File: src/rtl/fifo_pkg.sv
// Shared FIFO helpers: Gray/binary conversion used by both pointer handlers.
package fifo_pkg;

   localparam int PTR_WIDTH_DEF = 4;

   // Conversions operate on a wide vector; callers zero-extend narrower
   // pointers and cast the result back, which is exact because leading zeros
   // are preserved by both transforms.
   localparam int GRAY_MAX_W = 32;

   function automatic logic [GRAY_MAX_W-1:0] bin2gray(input logic [GRAY_MAX_W-1:0] bin);
      logic [GRAY_MAX_W-1:0] gray;
      gray[GRAY_MAX_W-1] = bin[GRAY_MAX_W-1];
      for (int i = 0; i < GRAY_MAX_W-1; i++) begin
         gray[i] = bin[i+1] ^ bin[i];
      end
      return gray;
   endfunction

   function automatic logic [GRAY_MAX_W-1:0] gray2bin(input logic [GRAY_MAX_W-1:0] gray);
      logic [GRAY_MAX_W-1:0] bin;
      bin[GRAY_MAX_W-1] = gray[GRAY_MAX_W-1];
      for (int i = GRAY_MAX_W-2; i >= 0; i--) begin
         bin[i] = bin[i+1] ^ gray[i];
      end
      return bin;
   endfunction

endpackage

File: src/rtl/sync_2ff.sv
// Two-stage reset-to-zero synchronizer for a Gray-coded pointer.
module sync_2ff #(
   parameter int WIDTH = 1
) (
   input  logic             clk,
   input  logic             rstn,
   input  logic [WIDTH-1:0] d,
   output logic [WIDTH-1:0] q
);

   logic [WIDTH-1:0] sync1;

   // First flop may go metastable; second flop gives it a cycle to resolve.
   always_ff @(posedge clk or negedge rstn) begin
      if (!rstn) begin
         sync1 <= '0;
         q     <= '0;
      end else begin
         sync1 <= d;
         q     <= sync1;
      end
   end

endmodule

File: src/rtl/wr_ptr_handler.sv
// Write-side pointer stage of the async FIFO: owns the write pointers,
// synchronizes the read pointer and produces pessimistic full/level status.
//
// Handshake: wr_req is the producer's request, wr_en is the acceptance. A
// write happens exactly in a cycle where wr_en is high at the rising edge of
// clk. A request while full is dropped (not queued) and sets overflow.
module wr_ptr_handler
   import fifo_pkg::*;
#(
   parameter int PTR_WIDTH    = PTR_WIDTH_DEF,
   parameter int AFULL_THRESH = 12
) (
   input  logic                 clk,
   input  logic                 rstn,
   input  logic [PTR_WIDTH:0]   rd_ptr_gray,
   input  logic                 wr_req,
   input  logic                 clr_overflow,
   output logic                 wr_en,
   output logic [PTR_WIDTH-1:0] wr_addr,
   output logic                 full,
   output logic                 almost_full,
   output logic                 overflow,
   output logic [PTR_WIDTH:0]   level,
   output logic [PTR_WIDTH:0]   bin_wr_ptr,
   output logic [PTR_WIDTH:0]   gray_wr_ptr
);

   localparam int PW = PTR_WIDTH + 1;
   localparam logic [PTR_WIDTH:0] AFULL_LVL = PW'(AFULL_THRESH);

   logic [PTR_WIDTH:0] rd_sync2;
   logic [PTR_WIDTH:0] bin_rd_sync;
   logic [PTR_WIDTH:0] bin_wr_next;
   logic [PTR_WIDTH:0] gray_wr_next;
   logic [PTR_WIDTH:0] full_cmp;
   logic [PTR_WIDTH:0] level_next;
   logic               full_next;
   logic               almost_full_next;

   sync_2ff #(
      .WIDTH (PW)
   ) u_rd_sync (
      .clk  (clk),
      .rstn (rstn),
      .d    (rd_ptr_gray),
      .q    (rd_sync2)
   );

   // rstn term forces wr_en low during reset without waiting for a clock.
   assign wr_en   = rstn & wr_req & ~full;
   assign wr_addr = bin_wr_ptr[PTR_WIDTH-1:0];

   assign bin_wr_next  = bin_wr_ptr + PW'(wr_en);
   assign gray_wr_next = PW'(bin2gray(GRAY_MAX_W'(bin_wr_next)));
   assign bin_rd_sync  = PW'(gray2bin(GRAY_MAX_W'(rd_sync2)));

   // Full when write pointer is exactly one lap ahead: in Gray code that is
   // the top two bits inverted and the rest equal.
   assign full_cmp         = {~rd_sync2[PTR_WIDTH:PTR_WIDTH-1], rd_sync2[PTR_WIDTH-2:0]};
   assign full_next        = (gray_wr_next == full_cmp);
   assign level_next       = bin_wr_next - bin_rd_sync;
   assign almost_full_next = (level_next >= AFULL_LVL);

   // Pointer and status registers all advance from the same _next values so
   // they stay mutually consistent; stale read pointer only overstates level.
   always_ff @(posedge clk or negedge rstn) begin
      if (!rstn) begin
         bin_wr_ptr  <= '0;
         gray_wr_ptr <= '0;
         full        <= 1'b0;
         almost_full <= 1'b0;
         level       <= '0;
      end else begin
         bin_wr_ptr  <= bin_wr_next;
         gray_wr_ptr <= gray_wr_next;
         full        <= full_next;
         almost_full <= almost_full_next;
         level       <= level_next;
      end
   end

   // Sticky overflow: a dropped write in the same cycle beats a clear.
   always_ff @(posedge clk or negedge rstn) begin
      if (!rstn) begin
         overflow <= 1'b0;
      end else if (wr_req && full) begin
         overflow <= 1'b1;
      end else if (clr_overflow) begin
         overflow <= 1'b0;
      end
   end

endmodule

File: config.mk
export PLATFORM = asap7
export DESIGN_NAME = wr_ptr_handler
export DESIGN_NICKNAME = d
export VERILOG_FILES = /design/src/rtl/fifo_pkg.sv /design/src/rtl/sync_2ff.sv /design/src/rtl/wr_ptr_handler.sv
export SDC_FILE = /design/constraint.sdc
export NUM_CORES = 1
export LEC_CHECK = 0
export ABC_CLOCK_PERIOD_IN_PS = 700
export BUFFER_PORTS_ARGS = -buffer_cell BUFx2_ASAP7_75t_R
export CAP_MARGIN = 20
export CORE_UTILIZATION = 59
export CORNER = TC
export CTS_CLUSTER_SIZE = 8
export DETAILED_ROUTE_END_ITERATION = 12
export GPL_ROUTABILITY_DRIVEN = 0
export MAX_ROUTING_LAYER = M5
export PLACE_DENSITY = 0.9
export SYNTH_ARGS = -nofsm -noshare
export SYNTH_HDL_FRONTEND = slang
export SYNTH_SLANG_ARGS = --single-unit
File: constraint.sdc
# times in ps, capacitances in fF
create_clock -name clk -period 700 [get_ports clk]
set_clock_uncertainty 10 [all_clocks]
set_input_delay 140 -clock clk [delete_from_list [all_inputs] [get_ports clk]]
set_output_delay 140 -clock clk [all_outputs]
set_load 10 [all_outputs]
==> flow_metrics.tcl, run 1 <==
set metrics [dict create \
    grt_overflow 0 \
    switchingPower_w 0.000135 \
    cp_max_fo 28 \
    reg2reg_from "u_rd_sync.q[4]" \
    synth_fa_ha_area_share_pct 2.76 \
    cap_viol_max_count 0 \
    end_kind "flop" \
    fmax_ghz 1.96 \
    startpoint_type "input port" \
    diodes 0 \
    worstPathArrival_ps 536 \
    root_buffer "BUFx2" \
    hpwl_um 237 \
    status "completed" \
    hold_path_startpoint "u_rd_sync.sync1[2]" \
    power_leakage_nw 13.8 \
    synth_xor_area_share_pct 14.8 \
    clk_latency_ps 50 \
    fin_tns_setup_ps 0 \
    pwr-share-clk_pct 6.8 \
    drc 0 \
    fin_crit_ps 511 \
    ant_nets 0 \
    pwr-share-comb_pct 65.9 \
    worstSetupPathType "in -> reg" \
    fin_ws_ps 189 \
    grt_pass1_vias 1076 \
    portBuffers 31 \
    seq_area_frac_synth_pct 52.3 \
    slew_headroom_pct 59.9 \
    clock_sinks 27 \
    drt-initial-drc-count 16 \
    grt_use_total_pct 8.05 \
    syn_area_sq_um 19.6 \
    post-place-ws_ps 138 \
    synth_compound_area_share_pct 8.72 \
    cts_made_buffers 3 \
    initial_utilization_pct 60.2 \
    clk_path_buf_depth 2 \
    path_clk_slew_ps 41 \
    final_hold_viol_count 0 \
    post-cts-setup-buffers 0 \
    drt_pass1_iterations 2 \
    vias_per_cell 5.07 \
    hold_buffers 0 \
    dieWidth_um 7.76 \
    netlist_instances 122 \
    via_count 1116 \
    hold_path_class "reg -> reg" \
    fin_crit_sh_pct 72.9 \
    grt_first_pass_wirelength_um 474 \
    synth.largest_area_cell "DFFASRHQNx1" \
    drv_slew 0 \
    htree_levels 1 \
    synth_top_area_share_pct 52.3 \
    nets 190 \
    rsz0062_at_grt "false" \
    synth_seq_cells 27 \
    ios 32 \
    crit_start "rstn" \
    avgSynthCellArea_sq_um 0.160 \
    final_layout_size_suffix_gt1_share_pct 41.0 \
    tritoncts "built" \
    power.internal_w 0.000133 \
    design.core.area_sq_um 32.5 \
    placementRows 21 \
    r2r_slack_ps 229 \
    ir_drop_uv 6100 \
    fillers 151 \
    synthTopCellsByArea "DFFASRHQNx1 (52%), XNOR2x2 (13%), INVx1 (6.5%), OA21x2 (2.6%), FAx1 (2.1%)" \
    cts.repair.resized 0 \
    synth_cell_type_count 29 \
    finalSetupViolations 0 \
    wl_um 270 \
    p_sw_share_pct 50.3 \
    grt_max_degree 29 \
    worst_pin_slew_ps 128 \
    synth_comb_area_leader "XOR/XNOR gates" \
    synthSimpleGateAreaFrac_pct 12.5 \
    seq_power_share_pct 27.3 \
    dieHeight_um 7.76 \
    p_per_area_nw_per_um2 11100 \
    dieArea_sq_um 60.2 \
    cp.required_ps 725 \
    wl_per_cell_um 1.23 \
    synth_warnings 1 \
    syn_to_final_growth_pct 23.3 \
]
==> power groups by stage <==
stage	Combinational, W	Clock, W	Sequential [W]
after global placement	0.000175	0	0.0000745
after floorplan	0.000154	0	0.0000735
after global routing	0.000182	0.0000196	0.0000741
after detailed placement	0.000177	0	0.0000748
after CTS	0.000178	0.0000187	0.0000731
final	0.000177	0.0000182	0.0000731
==> cells in the mapped netlist <==
library cell  number
AND3x1             2
NOR2x1             2
XNOR2x2           16
XOR2x2             2
INVx2              1
NOR3x1             1
NOR2x2             2
OAI21x1            1
AO221x1            1
TIEHIx1            1
OA21x2             5
DFFASRHQNx1       27
AND4x1             1
OR3x1              4
AOI21x1            1
AO21x1             2
MAJx2              1
AO21x2             1
OA211x2            2
BUFx2              5
NAND3x2            1
OR2x2              4
NAND2x1            3
OR4x2              1
INVx1             29
AO22x1             1
AOI211x1           1
AND2x2             2
FAx1               2
==> flip-flops by register name (all words and copies together), names as in the netlist <==
register         flops
bin_wr_ptr           5
level                5
u_rd_sync.q          5
u_rd_sync.sync1      5
gray_wr_ptr          4
almost_full          1
full                 1
overflow             1
==> worst max-delay path, cell delays in order <==
cell,delay [ps]
BUFx2,51
NAND3x2,65
INVx2,25
NAND2x1,19
AND2x2,26
OR2x2,23
FAx1,26
FAx1,32
XNOR2x2,43
XNOR2x2,30
AO221x1,28
AO21x2,17
==> area by class of cell <==
cell class	instances	area (sq um)	share of cell area, %
tap	42	1.22	5.08
inverter	30	1.33	5.51
multi-input combinational	59	7.58	31.5
tie	27	1.18	4.90
sequential	27	10.2	42.5
clock buffer	4	0.292	1.21
timing repair buffer	31	2.26	9.38
==> cell usage in the layout (no fill, tap or decap), drive strengths merged, types with 2 or more instances in the layout <==
master and count:
BUF 35, INV 30, DFFASRHQN 27, TIEHI 27, XNOR2 16, OA21 5, OR3 4, OR2 4
NOR2 4, NAND2 3, AO21 3, AND2 2, OA211 2, XOR2 2, AND3 2, FA 2
==> kinds of logic (layout without fill, tap and decap cells) <==
kind of cell,Yosys count,in the layout
and+or+nand+nor,23,23
other,1,27
DFF,27,27
AOI/OAI and AO/OA,15,15
xor gates and xnor gates,18,18
adders and majority gates,3,3
buffers and inverters,35,65
==> through the flow <==
stage	hold WS (ps)	utilization, %	std cells	cell area (sq um)	power [W]
floorplan	36.6	-	148	20.7	0.000227
global placement	37.3	73.4	216	23.8	0.000249
detailed placement	37.9	73.4	216	23.8	0.000252
CTS	34.5	74.3	220	24.1	0.000269
global route	36.2	74.3	220	24.1	0.000276
finish	33.3	74.3	220	24.1	0.000268
==> worst paths after layout <==
kind,endpoint,cells after the start
max in group asynchronous,gray_wr_ptr[0],1
min in group asynchronous,u_rd_sync.q[0],1
worst max-delay path,almost_full,12
worst min register to register,u_rd_sync.q[2],1
worst min-delay path,u_rd_sync.q[2],1
worst max register to register,almost_full,11
==> metal layers <==
layer / wire length (um) / GRT usage (%) / vias to the layer above
M5: 9 / 1.60 / 0
M1: - / - / 443
M4: 30 / 2.31 / 13
M7: 0 / - / -
M6: 0 / - / 0
M3: 143 / 13.2 / 58
M2: 86 / 13.0 / 602
(Power assumes the default switching activity.)
==> run 2: changes to the inputs <==
ABC_CLOCK_PERIOD_IN_PS = 500   (was 700)
CORE_UTILIZATION = 54   (was 59)
PLACE_DENSITY = 0.84   (was 0.9)
clock period = 500 ps   (was 700 ps; I/O delays follow)
==> run 2 against run 1 <==
Largest power group unchanged. Hold slack worse by 2.3 ps. First-iteration DRC count down 81%. Register-to-register slack worse by 200 ps. Utilization down 2.1 points. Clock-buffer cell count unchanged. Flip-flop and latch count unchanged. Cell count up 0.45%. Clock power up 81%.
==> flow_metrics.tcl, run 2 (synthesized netlist as in run 1, its figures left out) <==
set metrics [dict create \
    syn_to_final_growth_pct 24.4 \
    hpwl_um 226 \
    drt-initial-drc-count 3 \
    p_per_area_nw_per_um2 15700 \
    final_hold_viol_count 0 \
    clk_latency_ps 50 \
    slew_headroom_pct 76.3 \
    dieHeight_um 8.02 \
    drt_pass1_iterations 2 \
    worst_pin_slew_ps 76.0 \
    ios 32 \
    nets 191 \
    fillers 167 \
    hold_path_class "in -> reg" \
    post-cts-setup-buffers 0 \
    design.core.area_sq_um 33.7 \
    wl_um 260 \
    grt_first_pass_wirelength_um 454 \
    final_layout_size_suffix_gt1_share_pct 41.3 \
    m3RoutedLength_um 139 \
    end_kind "flop" \
    cap_viol_max_count 0 \
    portBuffers 31 \
    grt_max_degree 28 \
    cp_max_fo 6 \
    ant_nets 0 \
    grt_overflow 0 \
    ir_drop_uv 3740 \
    clk_path_buf_depth 2 \
    rsz0062_at_grt "false" \
    fmax_ghz 2.12 \
    via_count 1112 \
    vias_per_cell 5.03 \
    hold_buffers 0 \
    final_common_cell "BUFx2" \
    drv_slew 0 \
    htree_levels 1 \
    placementRows 21 \
    worstPathArrival_ps 516 \
    worstSetupPathType "reg -> reg" \
    path_clk_slew_ps 45 \
    fin_crit_ps 471 \
    root_buffer "BUFx2" \
    cts.repair.resized 0 \
    tritoncts "built" \
    cts_made_buffers 3 \
    fin_crit_sh_pct 94.2 \
    dieArea_sq_um 64.3 \
    wl_m4_um 20 \
    wl_per_cell_um 1.18 \
    cp.required_ps 545 \
    grt_pass1_vias 1076 \
    startpoint_type "flop" \
    power_w 0.000382 \
    status "completed" \
    initial_utilization_pct 58.1 \
    grt_use_total_pct 6.89 \
    m2Wirelength_um 90 \
    dieWidth_um 8.02 \
    drc 0 \
    mostFrequentLayoutCells "BUFx2 (34), INVx1 (29), DFFASRHQNx1 (27), TIEHIx1 (27), XNOR2x2 (16)" \
    fin_tns_setup_ps 0 \
    power_leakage_nw 14.2 \
    clock_sinks 27 \
    finalSetupViolations 0 \
    diodes 0 \
]
## run 2: changes by cell type in the layout (fill, tap and decap cells not counted), sizes merged
cell and change:
BUF +1
## run 2: worst paths after layout
path,from,end,slack (ps),depth (start not counted)
max,u_rd_sync.q[4],almost_full,29,11
max reg2reg,u_rd_sync.q[4],almost_full,29,11
min,rd_ptr_gray[2],u_rd_sync.sync1[2],31,1
max in group asynchronous,rstn,gray_wr_ptr[2],390,2
min in group asynchronous,rstn,u_rd_sync.sync1[2],64,2
min reg2reg,u_rd_sync.sync1[3],u_rd_sync.q[3],35,1
## run 2: final cells by class
cell class | instances | area [sq um] | share of cell area (%)
Sequential cell | 27 | 10.2 | 42.1
Multi-Input combinational cell | 59 | 7.58 | 31.2
Timing Repair Buffer | 32 | 2.35 | 9.65
Inverter | 30 | 1.33 | 5.46
Tap cell | 42 | 1.22 | 5.04
Tie cell | 27 | 1.18 | 4.86
Clock buffer | 4 | 0.423 | 1.74
## run 2: layer usage
layer	up-vias	GRT usage (%)	share of wire (%)
M1	445	-	-
M2	603	10.7	35
M3	50	11.6	53
M4	14	1.51	7.7
M5	0	1.84	3.5
M6	0	-	0
M7	-	-	0
## run 2: power breakdown
group          leakage [nW]  internal (W)  switching [W]
sequential             4.82     0.0000884      0.0000136
clock                 0.512     0.0000146      0.0000183
combinational          8.84     0.0000902       0.000157
## run 2: critical path, stage by stage, from the launching register on
cell         delay (ps)
DFFASRHQNx1          83
XNOR2x2              45
XNOR2x2              43
XNOR2x2              36
XNOR2x2              39
OR2x2                26
FAx1                 34
FAx1                 31
XNOR2x2              35
XNOR2x2              36
AO221x1              31
AO21x2               25
## run 2: per-stage QoR
| stage | worst slack, ps | utilization (%) | std cells | hold WS, ps | area (sq um) |
|---|---|---|---|---|---|
| after CTS | 27.9 | 72.2 | 221 | 29.6 | 24.3 |
| final | 28.9 | 72.2 | 221 | 30.9 | 24.3 |
| after global placement | 39.3 | 71.0 | 217 | 36.8 | 23.9 |
| after global routing | 17.1 | 72.2 | 221 | 25.9 | 24.3 |
| after detailed placement | 28.5 | 71.0 | 217 | 38.0 | 23.9 |
| after floorplan | 45.0 | - | 148 | 36.6 | 20.7 |
==> run 3: changes to the inputs <==
ABC_AREA = 1   (was default)
CORE_UTILIZATION = 55   (was 54)
PLACE_DENSITY = 0.85   (was 0.84)
==> run 3 against run 2 <==
Via count grew 2.2%. Synthesized cell count rose by 7.4%. Routed wire length is 10% higher. Critical path depth down 2. Register-to-register slack better by 21 ps. Die area increased by 1.3%. Sequential share of layout area shrank 1.3 points. Hold slack worse by 1.6 ps. Total power increased by 2.1%.
==> flow_metrics.tcl, run 3 <==
set metrics [dict create \
    worstPathArrival_ps 477 \
    fin_crit_ps 450 \
    final_area_sq_um 25.1 \
    m2Wirelength_um 101 \
    synth_most_common_cell "INVx1" \
    nets 200 \
    post-route-util_pct 70.4 \
    initial_utilization_pct 56.9 \
    portBuffers 31 \
    cts.repair.resized 0 \
    syn_area_sq_um 20.3 \
    final_common_cell "BUFx2" \
    avgSynthCellArea_sq_um 0.155 \
    critPathBufInv 0 \
    wl_m4_um 18 \
    tritoncts "built" \
    end_kind "flop" \
    pwr-share-clk_pct 8.5 \
    vias_per_cell 4.90 \
    critical_path.max_stage_delay_ps 83 \
    synth_top_area_share_pct 50.5 \
    synth_common_cells "INVx1 (33), DFFASRHQNx1 (27), NAND2x1 (13), NOR2x1 (7), XOR2x2 (7)" \
    synth.largest_area_cell "DFFASRHQNx1" \
    seq_area_frac_synth_pct 50.5 \
    grt_first_pass_wirelength_um 498 \
    placementRows 22 \
    fmax_ghz 2.22 \
    hold_path_class "in -> reg" \
    power_leakage_nw 14.2 \
    worstSetupPathType "reg -> reg" \
    status "completed" \
    worst_pin_slew_ps 83.5 \
    cts_made_buffers 3 \
    synthTopCellsByArea "DFFASRHQNx1 (51%), INVx1 (7.1%), NAND2x1 (5.6%), XOR2x2 (5.5%), NAND3x1 (4.0%)" \
    grt_max_degree 19 \
    clock_sinks 27 \
    fin_tns_setup_ps 0 \
    via_count 1136 \
    grt_overflow 0 \
    grt_pass1_vias 1194 \
    synth_seq_cells 27 \
    place_area_sq_um 24.7 \
    crit_path_cell_trace "XOR2x1 > XNOR2x2 > XOR2x2 > XOR2x1 > NAND2x1 > FAx1 > FAx1 > OAI21x1 > OAI21x1" \
    seq_power_share_pct 26.2 \
    cp_max_fo 4 \
    p_sw_share_pct 54.3 \
    m3RoutedLength_um 154 \
    drt_pass1_iterations 2 \
    wl_per_cell_um 1.24 \
    path_clk_slew_ps 46 \
    drv_slew 0 \
    dieWidth_um 8.07 \
    hpwl_um 254 \
    synth_cell_type_count 20 \
    rsz0062_at_grt "false" \
    root_buffer "BUFx2" \
    wl_um 287 \
    slew_headroom_pct 73.9 \
    mostFrequentLayoutCells "BUFx2 (34), INVx1 (33), DFFASRHQNx1 (27), TIEHIx1 (27), NAND2x1 (13)" \
    async_flop_share_pct 100 \
    final_hold_viol_count 0 \
    ir_drop_uv 4630 \
    cp.required_ps 527 \
    hold_buffers 0 \
    clk_latency_ps 51 \
    grt_use_total_pct 7.70 \
    highest_layer "M5" \
    drc 0 \
    p_per_area_nw_per_um2 15500 \
    pwr-share-comb_pct 65.3 \
    drt-initial-drc-count 4 \
    design.core.area_sq_um 35.6 \
    finalSetupViolations 0 \
    synth_warnings 1 \
    post-cts-setup-buffers 0 \
    switchingPower_w 0.000212 \
    netlist_instances 131 \
    ios 32 \
    synthFlopType "DFFASRHQNx1" \
    dieArea_sq_um 65.1 \
    final_layout_size_suffix_gt1_share_pct 29.8 \
    dieHeight_um 8.07 \
    fin_crit_sh_pct 90.0 \
    diodes 0 \
    syn_to_final_growth_pct 23.8 \
    cap_viol_max_count 0 \
    power_w 0.000390 \
    power.internal_w 0.000178 \
    ant_nets 0 \
    clk_path_buf_depth 2 \
    htree_levels 1 \
    slowest_stage "FAx1" \
    path_delay_family "XOR/XNOR gates" \
    startpoint_type "flop" \
]
## run 3: changes by cell type in the layout (fill, tap and decap cells not counted), moves of 3 or more
cell and change:
NOR2x1 +5, INVx2 +3, INVx1 +4, NAND3x1 +5, OA21x2 -5, OAI21x1 +5, OR3x1 -4, AOI21x1 +5
OR2x2 -3, NAND2x1 +10, XNOR2x2 -13, XOR2x2 +5, XOR2x1 +3
## run 3: cells by family (layout without fill, tap and decap cells)
logic type	count (synthesis)	count (layout)	share of synthesized area (%)
other	1	27	0.216
flip-flops	27	27	50.5
AND/OR/NAND/NOR	33	33	19.1
AO/OA/AOI/OAI	13	13	7.56
buffers and inverters	42	73	10.1
adder cells (fa/ha/maj)	2	2	2.02
XOR/XNOR	13	13	10.5
## run 3: final cells by class
cell class              instances  area [sq um]
inverters                      37          1.68
fillers                       186          10.5
well taps                      44          1.28
multi-input cells              61          7.93
flip-flops and latches         27          10.2
clock buffers                   4         0.423
repair buffers                 32          2.35
tie cells                      27          1.18
## run 3: worst register-to-register path, delay by kind of cell (launching register included)
family          cells  stage delay, ps
xor+xnor            4             164
compound gates      2              36
flops               1              80
simple gates        1              17
fa+ha+maj           2             130
## run 3: per-layer routing
metal,global-route usage (%),vias to the layer above
M6,-,0
M1,-,449
M3,13.2,51
M5,2.25,0
M4,1.89,18
M2,11.4,618
M7,-,-
## run 3: final timing paths
check / slack, ps / start / end / cells past startpoint
max: 50 / u_rd_sync.q[4] / almost_full / 9
min: 29 / rd_ptr_gray[2] / u_rd_sync.sync1[2] / 1
max reg2reg: 50 / u_rd_sync.q[4] / almost_full / 9
min reg2reg: 35 / u_rd_sync.sync1[0] / u_rd_sync.q[0] / 1
max in group asynchronous: 378 / rstn / u_rd_sync.q[3] / 2
min in group asynchronous: 31 / rstn / overflow / 1
## run 3: power groups by stage
stage / Clock, W / Sequential [W] / Combinational, W
3_3_place_gp: 0 / 0.000104 / 0.000253
2_1_floorplan: 0 / 0.000103 / 0.000220
6_report: 0.0000332 / 0.000102 / 0.000254
5_1_grt: 0.0000347 / 0.000103 / 0.000263
3_5_place_dp: 0 / 0.000105 / 0.000256
4_1_cts: 0.0000336 / 0.000102 / 0.000256
## run 3: per-stage QoR
| stage | setup WS, ps | hold WS (ps) | cells |
|---|---|---|---|
| 3_5_place_dp | 46.8 | 37.2 | 228 |
| 5_1_grt | 31.1 | 27.4 | 232 |
| 4_1_cts | 46.5 | 29.3 | 232 |
| 6_report | 50.2 | 29.3 | 232 |
| 3_3_place_gp | 59.5 | 36.7 | 228 |
| 2_1_floorplan | 75.0 | 36.6 | 157 |
